==> src/rtl/dly_ctrl_pkg.sv <==
// Shared types and constants for the delay-line select controller.
package dly_ctrl_pkg;

  localparam int SEL_W = 2;
  localparam logic [SEL_W-1:0] SEL_LONGEST  = 2'b11;
  localparam logic [SEL_W-1:0] SEL_SHORTEST = 2'b00;

  // A fresh request ignores the first samples, which may predate the request.
  localparam logic [7:0] SYNC_STAGES = 8'd2;

  typedef enum logic [2:0] {
    IDLE,
    WAIT_QUIET,
    APPLY,
    DONE,
    ERR,
    SWEEP
  } state_t;

endpackage

==> src/rtl/dly_sync2.sv <==
// Two-flop synchroniser for asynchronous delay-line taps, one chain per bit.
module dly_sync2 #(
  parameter int W = 1
) (
  input  logic         clk,
  input  logic         rst_n,
  input  logic [W-1:0] d,
  output logic [W-1:0] q
);

  logic [W-1:0] meta_d, meta_q;
  logic [W-1:0] sync_d, sync_q;

  always_comb begin
    meta_d = d;
    sync_d = meta_q;
  end

  always_ff @(posedge clk or negedge rst_n) begin
    if (!rst_n) begin
      meta_q <= '0;
      sync_q <= '0;
    end else begin
      meta_q <= meta_d;
      sync_q <= sync_d;
    end
  end

  assign q = sync_q;

endmodule

==> src/rtl/delay_select_ctrl.sv <==
// Applies delay_select updates to matched-delay lines only while the target line is quiet.
// Optional macro DLY_SWEEP_EN adds a sweep that walks every line from 11 down to 00.
module delay_select_ctrl
  import dly_ctrl_pkg::*;
#(
  parameter int              NUM_LINES  = 5,
  parameter int              SETTLE_CYC = 4,
  parameter int              TIMEOUT    = 255,
  parameter logic [SEL_W-1:0] RST_SEL   = SEL_LONGEST
) (
  input  logic                   clk,
  input  logic                   rst_n,
  input  logic                   cfg_valid,
  output logic                   cfg_ready,
  input  logic [2:0]             cfg_line,
  input  logic [SEL_W-1:0]       cfg_sel,
  input  logic [NUM_LINES-1:0]   line_in,
  input  logic [NUM_LINES-1:0]   line_out,
`ifdef DLY_SWEEP_EN
  input  logic                   sweep_start,
  output logic                   sweep_busy,
`endif
  output logic [2*NUM_LINES-1:0] dly_sel,
  output logic                   done_pulse,
  output logic                   err_pulse
);

  localparam logic [3:0] SETTLE_LIM = 4'(SETTLE_CYC);
  localparam logic [7:0] TMO_LIM    = 8'(TIMEOUT);

  logic [NUM_LINES-1:0] sync_in, sync_out, quiet;

  dly_sync2 #(.W(NUM_LINES)) u_sync_in (
    .clk   (clk),
    .rst_n (rst_n),
    .d     (line_in),
    .q     (sync_in)
  );

  dly_sync2 #(.W(NUM_LINES)) u_sync_out (
    .clk   (clk),
    .rst_n (rst_n),
    .d     (line_out),
    .q     (sync_out)
  );

  assign quiet = ~(sync_in ^ sync_out);

  state_t                 state_d, state_q;
  logic [2:0]             line_d, line_q;
  logic [SEL_W-1:0]       sel_d, sel_q;
  logic [3:0]             quiet_cnt_d, quiet_cnt_q;
  logic [7:0]             tmo_cnt_d, tmo_cnt_q;
  logic [2*NUM_LINES-1:0] dly_sel_d, dly_sel_q;
  logic                   cfg_ready_d, cfg_ready_q;
  logic                   done_d, done_q;
  logic                   err_d, err_q;
  logic                   quiet_sel;
  logic [SEL_W-1:0]       cur_sel_cfg;
`ifdef DLY_SWEEP_EN
  logic                   sweep_d, sweep_q;
  logic [SEL_W-1:0]       cur_sel_line;
`endif

  function automatic logic [SEL_W-1:0] sel_of(input logic [2*NUM_LINES-1:0] bus,
                                               input logic [2:0] idx);
    sel_of = '0;
    for (int i = 0; i < NUM_LINES; i++) begin
      if (idx == 3'(i)) sel_of = bus[SEL_W*i +: SEL_W];
    end
  endfunction

  always_comb begin
    quiet_sel = 1'b0;
    for (int i = 0; i < NUM_LINES; i++) begin
      if (line_q == 3'(i)) quiet_sel = quiet[i];
    end
  end

  assign cur_sel_cfg = sel_of(dly_sel_q, cfg_line);
`ifdef DLY_SWEEP_EN
  assign cur_sel_line = sel_of(dly_sel_q, line_q);
`endif

  always_comb begin
    state_d     = state_q;
    line_d      = line_q;
    sel_d       = sel_q;
    quiet_cnt_d = quiet_cnt_q;
    tmo_cnt_d   = tmo_cnt_q;
    dly_sel_d   = dly_sel_q;
`ifdef DLY_SWEEP_EN
    sweep_d     = sweep_q;
`endif
    case (state_q)
      IDLE: begin
        if (cfg_valid && cfg_ready_q) begin
          line_d      = cfg_line;
          sel_d       = cfg_sel;
          quiet_cnt_d = '0;
          tmo_cnt_d   = '0;
          if (int'(cfg_line) >= NUM_LINES) state_d = ERR;
          else if (cfg_sel == cur_sel_cfg) state_d = DONE;
          else                             state_d = WAIT_QUIET;
        end
`ifdef DLY_SWEEP_EN
        else if (sweep_start) begin
          sweep_d = 1'b1;
          line_d  = '0;
          state_d = SWEEP;
        end
`endif
      end
      WAIT_QUIET: begin
        if (tmo_cnt_q != 8'hFF) tmo_cnt_d = tmo_cnt_q + 8'd1;
        if (tmo_cnt_q < SYNC_STAGES || !quiet_sel) quiet_cnt_d = '0;
        else if (quiet_cnt_q != 4'hF)              quiet_cnt_d = quiet_cnt_q + 4'd1;
        // Settling takes priority over a timeout landing on the same cycle.
        if (quiet_cnt_d >= SETTLE_LIM)  state_d = APPLY;
        else if (tmo_cnt_d >= TMO_LIM)  state_d = ERR;
      end
      APPLY: begin
        for (int i = 0; i < NUM_LINES; i++) begin
          if (line_q == 3'(i)) dly_sel_d[SEL_W*i +: SEL_W] = sel_q;
        end
        state_d = DONE;
`ifdef DLY_SWEEP_EN
        if (sweep_q) state_d = SWEEP;
`endif
      end
      DONE: state_d = IDLE;
      ERR: begin
        state_d = IDLE;
`ifdef DLY_SWEEP_EN
        sweep_d = 1'b0;
`endif
      end
`ifdef DLY_SWEEP_EN
      SWEEP: begin
        if (cur_sel_line != SEL_SHORTEST) begin
          sel_d       = cur_sel_line - 2'd1;
          quiet_cnt_d = '0;
          tmo_cnt_d   = '0;
          state_d     = WAIT_QUIET;
        end else if (int'(line_q) >= NUM_LINES - 1) begin
          sweep_d = 1'b0;
          state_d = DONE;
        end else begin
          line_d = line_q + 3'd1;
        end
      end
`endif
      default: state_d = IDLE;
    endcase
    cfg_ready_d = (state_d == IDLE);
    done_d      = (state_q == DONE);
    err_d       = (state_q == ERR);
  end

  always_ff @(posedge clk or negedge rst_n) begin
    if (!rst_n) begin
      state_q     <= IDLE;
      line_q      <= '0;
      sel_q       <= '0;
      quiet_cnt_q <= '0;
      tmo_cnt_q   <= '0;
      dly_sel_q   <= {NUM_LINES{RST_SEL}};
      cfg_ready_q <= 1'b1;
      done_q      <= 1'b0;
      err_q       <= 1'b0;
`ifdef DLY_SWEEP_EN
      sweep_q     <= 1'b0;
`endif
    end else begin
      state_q     <= state_d;
      line_q      <= line_d;
      sel_q       <= sel_d;
      quiet_cnt_q <= quiet_cnt_d;
      tmo_cnt_q   <= tmo_cnt_d;
      dly_sel_q   <= dly_sel_d;
      cfg_ready_q <= cfg_ready_d;
      done_q      <= done_d;
      err_q       <= err_d;
`ifdef DLY_SWEEP_EN
      sweep_q     <= sweep_d;
`endif
    end
  end

  assign cfg_ready  = cfg_ready_q;
  assign dly_sel    = dly_sel_q;
  assign done_pulse = done_q;
  assign err_pulse  = err_q;
`ifdef DLY_SWEEP_EN
  assign sweep_busy = sweep_q;
`endif

endmodule
==> config.mk <==
export PLATFORM = asap7
export DESIGN_NAME = delay_select_ctrl
export DESIGN_NICKNAME = d
export VERILOG_FILES = /design/src/rtl/dly_ctrl_pkg.sv /design/src/rtl/dly_sync2.sv /design/src/rtl/delay_select_ctrl.sv
export SDC_FILE = /design/constraint.sdc
export NUM_CORES = 1
export LEC_CHECK = 0
export CAP_MARGIN = 40
export CORE_MARGIN = 1
export CORE_UTILIZATION = 45
export CORNER = WC
export DETAILED_ROUTE_END_ITERATION = 7
export DONT_BUFFER_PORTS = 1
export GPL_ROUTABILITY_DRIVEN = 0
export PLACE_DENSITY = 0.61
export SLEW_MARGIN = 20
export SYNTH_ARGS = -nofsm -noshare
export SYNTH_HDL_FRONTEND = slang
export SYNTH_HIERARCHICAL = 1
export SYNTH_MINIMUM_KEEP_SIZE = 0
export SYNTH_SLANG_ARGS = --single-unit
==> constraint.sdc <==
# times in ps, capacitances in fF
create_clock -name clk -period 695 [get_ports clk]
set_clock_uncertainty 10 [all_clocks]
set_input_delay 34.75 -clock clk [delete_from_list [all_inputs] [get_ports clk]]
set_output_delay 34.75 -clock clk [all_outputs]
set_load 5 [all_outputs]
==> flow_metrics.env, run 1 <==
export IMPL_dr_pass1_iters=3
export IMPL_htreeDepth=2
export IMPL_fin_crit_sh=0.661
export IMPL_finalSetupViolCount=0
export IMPL_slew_headroom=0.429
export IMPL_die_x_um=11.2
export IMPL_instances_no_fill=446
export IMPL_syn_area_um2=38.3
export IMPL_fin_setup_tns_ps=0
export IMPL_die_h_um=11.2
export IMPL_irDropWorstVdd_mv=1.40
export IMPL_crit_arrival_ps=517
export IMPL_hold_class="in -> async"
export IMPL_path_buf_inv=2
export IMPL_worstMarginPinSlew_ps=183
export IMPL_grt_setup_unrepaired="no"
export IMPL_grt_ovfl_total=0
export IMPL_clock_path_buffers=2
export IMPL_p_leak_nw=441
export IMPL_cts_root_buf="BUFx2"
export IMPL_syn_inst=257
export IMPL_ys_seq_area_frac=0.524
export IMPL_first_iter_violations=36
export IMPL_r2r_slack_ps=236
export IMPL_critPathLaunchType="register"
export IMPL_final_cell_mix="BUFx2 (78), DFFASRHQNx1 (53), TIEHIx1 (53)"
export IMPL_fp_row_count=33
export IMPL_status="completed"
export IMPL_design_area_um2=48.1
export IMPL_clk_latency_ps=92
export IMPL_ioPinCount=31
export IMPL_ys_seq_elements=53
export IMPL_final_common_cell="BUFx2"
export IMPL_grt_max_degree=54
export IMPL_synth_warning_count=34
export IMPL_power_density_nw_per_um2=4580
export IMPL_clkTransAtPathRegs_ps=82
export IMPL_cts_buffers=5
export IMPL_critPathMaxFanout=14
export IMPL_dr_total_vias=2663
export IMPL_place_ws_ps=253
export IMPL_critical_path_top_delay_family="simple AND/OR/NAND/NOR gates"
export IMPL_vias_per_cell=5.97
export IMPL_grt_pass1_wl_um=1100
export IMPL_synth_ff_type="DFFASRHQNx1"
export IMPL_hpwlAfterDp_um=438
export IMPL_worst_setup_path_end_kind="register"
export IMPL_n_antenna_cell=0
export IMPL_worstPathCellList="INVx1, AND5x1, OA21x2, AO31x2, BUFx2"
export IMPL_finalNetCount=397
export IMPL_setup_slack_ps=236
export IMPL_drive_gt1_frac=0.363
export IMPL_area_delta_synth_final_pct=25.5
export IMPL_dp_cells=363
export IMPL_crit_required_ps=752
export IMPL_grt_pass1_vias=2462
export IMPL_portBuffers=0
export IMPL_grt_use_total=0.0681
export IMPL_finalHoldViolations=0
export IMPL_syn_avg_cell_area_um2=0.149
export IMPL_drt_wl_total_um=673
export IMPL_critPathSlowestCell="AND5x1"
export IMPL_drv_slew=0
export IMPL_whs_ps=2.99
export IMPL_cap_violations=0
export IMPL_ant_nets=0
export IMPL_cpPeakStageDelay_ps=143
export IMPL_fin_crit_ps=459
export IMPL_max_freq_mhz=2180
export IMPL_post_dp_cell_area_um2=41.6
export IMPL_ys_types=33
export IMPL_clock_sinks=53
export IMPL_coreArea_um2=81.8
export IMPL_wl_per_cell_um=1.51
export IMPL_path_class="reg -> reg"
export IMPL_start_util=0.469
export IMPL_cts_tree="done"
export IMPL_drc=0
export IMPL_die_area_um2=126
export IMPL_synth_async_reset_ratio=1.00
==> report_power, final <==
group	switching, W	internal, W
clock	0.0000246	0.00000847
sequential	0.0000195	0.0000751
combinational	0.0000529	0.0000394
total	0.0000970	0.000123
==> cell type report <==
cell class | instances | area (um2)
Sequential cell | 53 | 20.1
Clock inverter | 3 | 0.510
Inverter | 55 | 3.00
Tie cell | 53 | 2.32
Tap cell | 66 | 1.92
Fill cell | 428 | 33.7
Clock buffer | 5 | 0.365
Timing Repair Buffer | 75 | 5.67
Multi-Input combinational cell | 136 | 14.2
==> flip-flops by register name (all words and copies together) (netlist names) <==
name / cells
u_sync_out/q: 5
sel_q: 2
u_sync_in/q: 5
err_pulse: 1
u_sync_in/meta_q: 5
dly_sel: 10
done_pulse: 1
cfg_ready: 1
line_q: 3
quiet_cnt_q: 4
state_q: 3
u_sync_out/meta_q: 5
tmo_cnt_q: 8
==> synth_stat cells, types with 3 or more instances <==
cell type    instances  share of area
AND4x1               7          0.019
DFFASRHQNx1         53           0.52
TIEHIx1              3         0.0034
INVx3               20          0.038
OAI21x1              7          0.021
OA211x2              5          0.015
AO32x1               4          0.012
OR2x2                5          0.011
NAND2x1              8          0.018
BUFx2                8          0.015
INVx1               34          0.039
XNOR2x2              4          0.017
AO21x1              12          0.027
OR3x1                9          0.021
AND3x1              16          0.037
AOI21x1             13          0.040
AND2x2               3         0.0068
XOR2x2               3          0.013
OA21x2               9          0.024
OR4x1                5          0.013
NOR2x1              14          0.032
==> metal layers <==
metal,track usage,routed length [um],share of wire
M6,0,0,0
M7,0,0,0
M2,0.143,250,0.37
M4,0.0223,53,0.079
M5,0.0188,17,0.025
M3,0.147,352,0.52
==> per-stage QoR <==
step / util / power (W)
2_1_floorplan: - / 0.000174
3_3_place_gp: 0.508 / 0.000177
3_5_place_dp: 0.508 / 0.000177
4_1_cts: 0.585 / 0.000220
5_1_grt: 0.588 / 0.000229
6_report: 0.588 / 0.000220
==> kinds of logic (layout without fill, tap and decap cells) <==
family / after synthesis / in the layout / share of synthesized area
xor gates and xnor gates: 7 / 7 / 0.0293
buffers and inverters: 65 / 138 / 0.101
AOI/OAI and AO/OA: 58 / 58 / 0.173
DFF: 53 / 53 / 0.524
and+or+nand+nor: 71 / 71 / 0.169
other: 3 / 53 / 0.00342
==> tightest hold or removal path, stage by stage <==
cell   delay (ps)
BUFx2          19
BUFx2          24
BUFx8          29
BUFx8          59
==> worst paths after layout <==
check / from / to / depth (start not counted)
max: cfg_ready / state_q[1] / 5
min: rst_n / sel_q[0] / 4
max reg2reg: cfg_ready / state_q[1] / 5
min reg2reg: u_sync_in/meta_q[0] / u_sync_in/q[0] / 1
max in group asynchronous: rst_n / dly_sel[5] / 4
min in group clk: cfg_line[0] / line_q[0] / 4
==> timing repair <==
action,CTS,global route
setup buffers,0,0
setup endpoints to repair,0,0
hold buffers,71,4
hold endpoints to repair,71,4
No activity file was read; power rests on OpenSTA's default activity.
==> inputs of run 2 (changes only) <==
- PLACE_DENSITY: 0.61 -> 0.63
- clock period: 695 -> 400 ps (I/O delays scaled with it)
==> run 2 against run 1 <==
Effect of this change: the run now ends with negative setup slack unresolved; fmax is 13% higher; global-route usage is 0.33 points higher; clock power is 72% higher; first-iteration DRC count is 22% higher; sequential power is 65% higher; register-to-register slack worse by 240 ps; routed wire length is 4.8% higher; final cell count is 9.4% higher; largest cell class unchanged; largest power group is now combinational cells.
==> flow_metrics.env, run 2 (synthesis results as in run 1) <==
export IMPL_status="finished with violations"
export IMPL_violations="negative setup slack"
export IMPL_worstMarginPinSlew_ps=117
export IMPL_critPathSlowestCell="DFFASRHQNx1"
export IMPL_pwr_share_seq=0.381
export IMPL_path_buf_inv=1
export IMPL_first_iter_violations=44
export IMPL_comb_power_share=0.480
export IMPL_grt_max_degree=54
export IMPL_setup_slack_ps=-6.73
export IMPL_critical_path_top_delay_family="simple AND/OR/NAND/NOR gates"
export IMPL_largest_reg_flops=10
export IMPL_max_freq_mhz=2460
export IMPL_p_sw_frac=0.429
export IMPL_drt_wl_total_um=705
export IMPL_clkTransAtPathRegs_ps=81
export IMPL_internal_power_w=0.000233
export IMPL_cts_buffers=5
export IMPL_hpwlAfterDp_um=473
export IMPL_clock_path_buffers=2
export IMPL_postCtsSetupBuffers=0
export IMPL_worstPathCellList="INVx3, XNOR2x2, OA21x2, OR4x2, AND3x1, OR2x2, AO31x2"
export IMPL_path_class="reg -> reg"
export IMPL_crit_required_ps=484
export IMPL_drv_slew=0
export IMPL_fin_crit_sh=1.02
export IMPL_grt_ovfl_total=0
export IMPL_finalNetCount=439
export IMPL_n_antenna_cell=0
export IMPL_design_area_um2=51.1
export IMPL_finalSetupViolCount=2
export IMPL_multi_input_area_um2=14.3
export IMPL_clock_sinks=53
export IMPL_fin_crit_ps=407
export IMPL_hold_class="in -> reg"
export IMPL_start_util=0.469
export IMPL_die_area_um2=126
export IMPL_grt_setup_unrepaired="yes"
export IMPL_switching_power_w=0.000176
export IMPL_coreArea_um2=81.8
export IMPL_slew_headroom=0.634
export IMPL_grt_pass1_wl_um=1170
export IMPL_critPathMaxFanout=6
export IMPL_cpPeakStageDelay_ps=116
export IMPL_cts_tree="done"
export IMPL_dr_pass1_iters=4
export IMPL_critPathLaunchType="register"
export IMPL_clk_latency_ps=90
export IMPL_vias_per_cell=5.76
export IMPL_seq_area_um2=20.1
export IMPL_clock_power_share=0.139
export IMPL_irDropWorstVdd_mv=2.54
export IMPL_p_leak_nw=499
export IMPL_wl_m3_um=367
export IMPL_fp_row_count=33
export IMPL_nFillCells=421
export IMPL_crit_arrival_ps=490
export IMPL_die_h_um=11.2
export IMPL_fin_setup_tns_ps=-8.06
export IMPL_dr_total_vias=2809
export IMPL_die_x_um=11.2
export IMPL_wl_per_cell_um=1.44
export IMPL_final_common_cell="BUFx2"
export IMPL_drive_gt1_frac=0.429
export IMPL_ioPinCount=31
export IMPL_cap_violations=0
export IMPL_area_delta_synth_final_pct=33.2
export IMPL_dr_wl_m4_um=57
export IMPL_ant_nets=0
export IMPL_power_density_nw_per_um2=8020
export IMPL_portBuffers=0
export IMPL_dr_max_layer_used="M5"
export IMPL_final_cell_mix="BUFx2 (118), DFFASRHQNx1 (53), TIEHIx1 (53)"
export IMPL_wl_m2_um=259
export IMPL_grt_pass1_vias=2637
export IMPL_post_dp_cell_area_um2=44.1
export IMPL_htreeDepth=2
export IMPL_cts_root_buf="BUFx2"
export IMPL_grt_use_total=0.0714
export IMPL_worst_setup_path_end_kind="register"
export IMPL_drc=0
export IMPL_finalHoldViolations=0
[run 2: cell count changes in the layout (fill, tap and decap cells not counted)]
| cell | previous run | this run |
|---|---|---|
| INVx5 | 1 | 2 |
| BUFx3 | 0 | 2 |
| INVx4 | 1 | 0 |
| BUFx2 | 78 | 118 |
| INVx6 | 0 | 1 |
| NAND2x1 | 8 | 7 |
| NAND2x2 | 0 | 1 |
| CKINVDCx5p33 | 1 | 0 |
[run 2: tightest hold or removal path: stages]
cell	delay, ps
AO21x1	22
AND3x1	39
INVx1	25
AO32x1	36
[run 2: final cells by class]
class                   count  share of cell area
multi-input cells         136               0.280
clock buffers               5             0.00714
flip-flops and latches     53               0.393
well taps                  66              0.0377
inverters                  55              0.0588
clock inverters             3             0.00628
tie cells                  53              0.0454
repair buffers            117               0.172
[run 2: through the flow]
| step | power [W] | utilization | std cells | worst slack (ps) | hold slack (ps) |
|---|---|---|---|---|---|
| 2_1_floorplan | 0.000301 | - | 307 | -20.9 | -32.8 |
| 3_3_place_gp | 0.000334 | 0.539 | 397 | 7.15 | -28.2 |
| 3_5_place_dp | 0.000334 | 0.539 | 397 | 5.59 | -28.2 |
| 4_1_cts | 0.000408 | 0.622 | 486 | -3.97 | 0.375 |
| 5_1_grt | 0.000425 | 0.624 | 488 | -10.3 | 0.394 |
| 6_report | 0.000410 | 0.624 | 488 | -6.73 | 5.33 |
[run 2: what timing repair did]
action	4_1_cts	5_1_grt
hold buffers	81	2
endpoints found under the hold margin	73	1
pin swaps	0	3
endpoints found under the setup margin	2	5
[run 2: routing by layer]
metal	track usage	up-vias
M1	-	1115
M2	0.151	1543
M3	0.155	128
M4	0.0216	23
M5	0.0194	0
M6	0	0
M7	0	-
[run 2: power by group through the flow]
| stage | clock network [W] | registers (W) | logic (W) |
|---|---|---|---|
| 3_3_place_gp | 0 | 0.000159 | 0.000175 |
| 5_1_grt | 0.0000608 | 0.000158 | 0.000206 |
| 3_5_place_dp | 0 | 0.000159 | 0.000175 |
| 4_1_cts | 0.0000577 | 0.000156 | 0.000194 |
| 6_report | 0.0000569 | 0.000156 | 0.000197 |
| 2_1_floorplan | 0 | 0.000156 | 0.000145 |
[run 2: path summary, 6_finish.rpt]
path | start | to | slack (ps) | cells after the start
setup reg to reg | u_sync_out/q[0] | state_q[1] | -7 | 7
max in group asynchronous | rst_n | cfg_ready | 277 | 5
hold / removal | cfg_valid | quiet_cnt_q[0] | 5 | 4
hold reg to reg | u_sync_out/meta_q[0] | u_sync_out/q[0] | 60 | 1
min in group asynchronous | rst_n | u_sync_out/meta_q[2] | 11 | 5
setup / recovery | u_sync_out/q[0] | state_q[1] | -7 | 7
==> inputs of run 3 (changes only) <==
- ABC_AREA: unset -> 1
==> run 3 against run 2 <==
Effect of this change: the run still ends with negative setup slack unresolved; via count grew 6.3%; register-to-register slack lost 24 ps; sequential share of layout area shrank 3.8 points; flip-flop and latch count is the same; fmax shrank 5.5%; combinational power grew 29%; critical path type unchanged; critical endpoint is now cfg_ready; largest cell class unchanged.
==> flow_metrics.env, run 3 <==
export IMPL_status="finished with violations"
export IMPL_violations="negative setup slack"
export IMPL_crit_arrival_ps=487
export IMPL_synth_area_leaders="DFFASRHQNx1 (47%), NOR2x1 (5.3%), INVx1 (4.9%)"
export IMPL_synth_ff_type="DFFASRHQNx1"
export IMPL_p_leak_nw=560
export IMPL_worst_setup_path_end_kind="register"
export IMPL_synth_top_cell_area_share=0.472
export IMPL_finalNetCount=490
export IMPL_cap_violations=0
export IMPL_coreArea_um2=91.3
export IMPL_syn_inst=299
export IMPL_ioPinCount=31
export IMPL_drc=0
export IMPL_clock_path_buffers=2
export IMPL_grt_pass1_vias=2832
export IMPL_grt_max_degree=54
export IMPL_clock_power_share=0.126
export IMPL_internal_power_w=0.000266
export IMPL_wl_per_cell_um=1.41
export IMPL_start_util=0.466
export IMPL_whs_ps=4.50
export IMPL_largest_reg_flops=10
export IMPL_critPathMaxFanout=4
export IMPL_n_antenna_cell=0
export IMPL_worstMarginPinSlew_ps=124
export IMPL_finalSetupViolCount=4
export IMPL_drv_slew=0
export IMPL_final_common_cell="BUFx2"
export IMPL_grt_use_total=0.0715
export IMPL_multi_input_area_um2=17.7
export IMPL_die_h_um=11.7
export IMPL_instances_no_fill=543
export IMPL_setup_slack_ps=-30.3
export IMPL_clock_sinks=53
export IMPL_dr_pass1_iters=3
export IMPL_cts_root_buf="BUFx2"
export IMPL_grt_pass1_wl_um=1270
export IMPL_synth_top_area_cell="DFFASRHQNx1"
export IMPL_crit_required_ps=457
export IMPL_die_x_um=11.7
export IMPL_p_sw_frac=0.435
export IMPL_irDropWorstVdd_mv=3.12
export IMPL_syn_avg_cell_area_um2=0.142
export IMPL_switching_power_w=0.000206
export IMPL_ys_seq_elements=53
export IMPL_drive_gt1_frac=0.412
export IMPL_finalHoldViolations=0
export IMPL_synth_top_cells_by_count="DFFASRHQNx1 (53), INVx1 (48), NOR2x1 (26)"
export IMPL_dr_total_vias=2987
export IMPL_final_cell_mix="BUFx2 (123), DFFASRHQNx1 (53), TIEHIx1 (53)"
export IMPL_seq_area_um2=20.1
export IMPL_hpwlAfterDp_um=538
export IMPL_portBuffers=0
export IMPL_ys_types=35
export IMPL_grt_ovfl_total=0
export IMPL_fin_crit_sh=1.08
export IMPL_hold_class="in -> reg"
export IMPL_cts_tree="done"
export IMPL_place_ws_ps=-19.1
export IMPL_die_area_um2=137
export IMPL_fin_crit_ps=430
export IMPL_ys_seq_area_frac=0.472
export IMPL_clk_latency_ps=91
export IMPL_max_freq_mhz=2320
export IMPL_path_class="reg -> reg"
export IMPL_dp_cells=453
export IMPL_synth_async_reset_ratio=1.00
export IMPL_slew_headroom=0.612
export IMPL_comb_power_share=0.538
export IMPL_yosysMostFrequentCell="DFFASRHQNx1"
export IMPL_ant_nets=0
export IMPL_fp_row_count=35
export IMPL_power_density_nw_per_um2=8370
export IMPL_drt_wl_total_um=767
export IMPL_cts_buffers=5
export IMPL_htreeDepth=2
export IMPL_synth_warning_count=34
export IMPL_post_dp_cell_area_um2=49.2
export IMPL_grt_setup_unrepaired="yes"
export IMPL_first_iter_violations=78
export IMPL_pwr_share_seq=0.335
export IMPL_design_area_um2=56.5
export IMPL_area_delta_synth_final_pct=32.7
export IMPL_vias_per_cell=5.50
export IMPL_syn_area_um2=42.6
export IMPL_nFillCells=486
export IMPL_clkTransAtPathRegs_ps=83
export IMPL_critPathLaunchType="register"
==> run 3: worst max-delay path, stage by stage, from the launching register on <==
cell	delay (ps)
DFFASRHQNx1	130
NOR2x1	46
BUFx2	42
NAND3x1	25
AOI21x1	26
OAI21x1	21
NOR2x1	19
AOI21x1	18
AOI21x1	27
NAND2x1	25
NOR2x2	16
==> run 3: kinds of logic (layout without fill, tap and decap cells) <==
| group | Yosys count | in the layout | synth area share |
|---|---|---|---|
| AO/OA/AOI/OAI | 56 | 56 | 0.149 |
| XOR/XNOR | 10 | 10 | 0.0377 |
| buffers and inverters | 83 | 207 | 0.110 |
| flip-flops | 53 | 53 | 0.472 |
| other | 3 | 53 | 0.00308 |
| AND/OR/NAND/NOR | 94 | 94 | 0.228 |
==> run 3: power groups by stage <==
| stage | Combinational [W] | Clock [W] | Sequential, W |
|---|---|---|---|
| after floorplan | 0.000172 | 0 | 0.000162 |
| after global placement | 0.000225 | 0 | 0.000161 |
| after detailed placement | 0.000226 | 0 | 0.000161 |
| after CTS | 0.000253 | 0.0000611 | 0.000159 |
| after global routing | 0.000267 | 0.0000643 | 0.000161 |
| final | 0.000254 | 0.0000598 | 0.000159 |
==> run 3: path summary, 6_finish.rpt <==
| check | from | endpoint | slack [ps] | cells after the start |
|---|---|---|---|---|
| min reg2reg | u_sync_out/meta_q[3] | u_sync_out/q[3] | 51 | 1 |
| min | cfg_line[1] | state_q[1] | 5 | 6 |
| max in group asynchronous | rst_n | dly_sel[3] | 272 | 5 |
| max reg2reg | tmo_cnt_q[2] | cfg_ready | -30 | 10 |
| min in group asynchronous | rst_n | state_q[2] | 12 | 5 |
| max | tmo_cnt_q[2] | cfg_ready | -30 | 10 |
==> run 3: through the flow <==
stage | util | power (W) | setup TNS [ps]
floorplan | - | 0.000334 | -86.2
global placement | 0.539 | 0.000386 | -26.8
detailed placement | 0.539 | 0.000387 | -36.1
CTS | 0.616 | 0.000473 | -75.4
global route | 0.618 | 0.000492 | -166
finish | 0.618 | 0.000473 | -70.2
==> run 3: repair_timing <==
item | in CTS | in global routing
hold buffers | 77 | 3
endpoints found under the setup margin | 8 | 8
hold endpoints to repair | 75 | 3
pin swaps | 9 | 7
setup buffers | 2 | 0
==> run 3: per-layer routing <==
layer	global-route usage	vias up	routed length, um
M2	0.153	1636	296
M7	0	-	0
M3	0.161	111	407
M6	0	0	0
M5	0.0143	0	18
M4	0.0170	21	45
M1	-	1219	-
==> run 3: cell type report <==
| type | count | area share |
|---|---|---|
| multi-input combinational | 160 | 0.313 |
| tap | 70 | 0.0361 |
| sequential | 53 | 0.356 |
| clock buffer | 5 | 0.00645 |
| timing repair buffer | 128 | 0.171 |
| inverter | 71 | 0.0669 |
| tie | 53 | 0.0410 |
| clock inverter | 3 | 0.0103 |
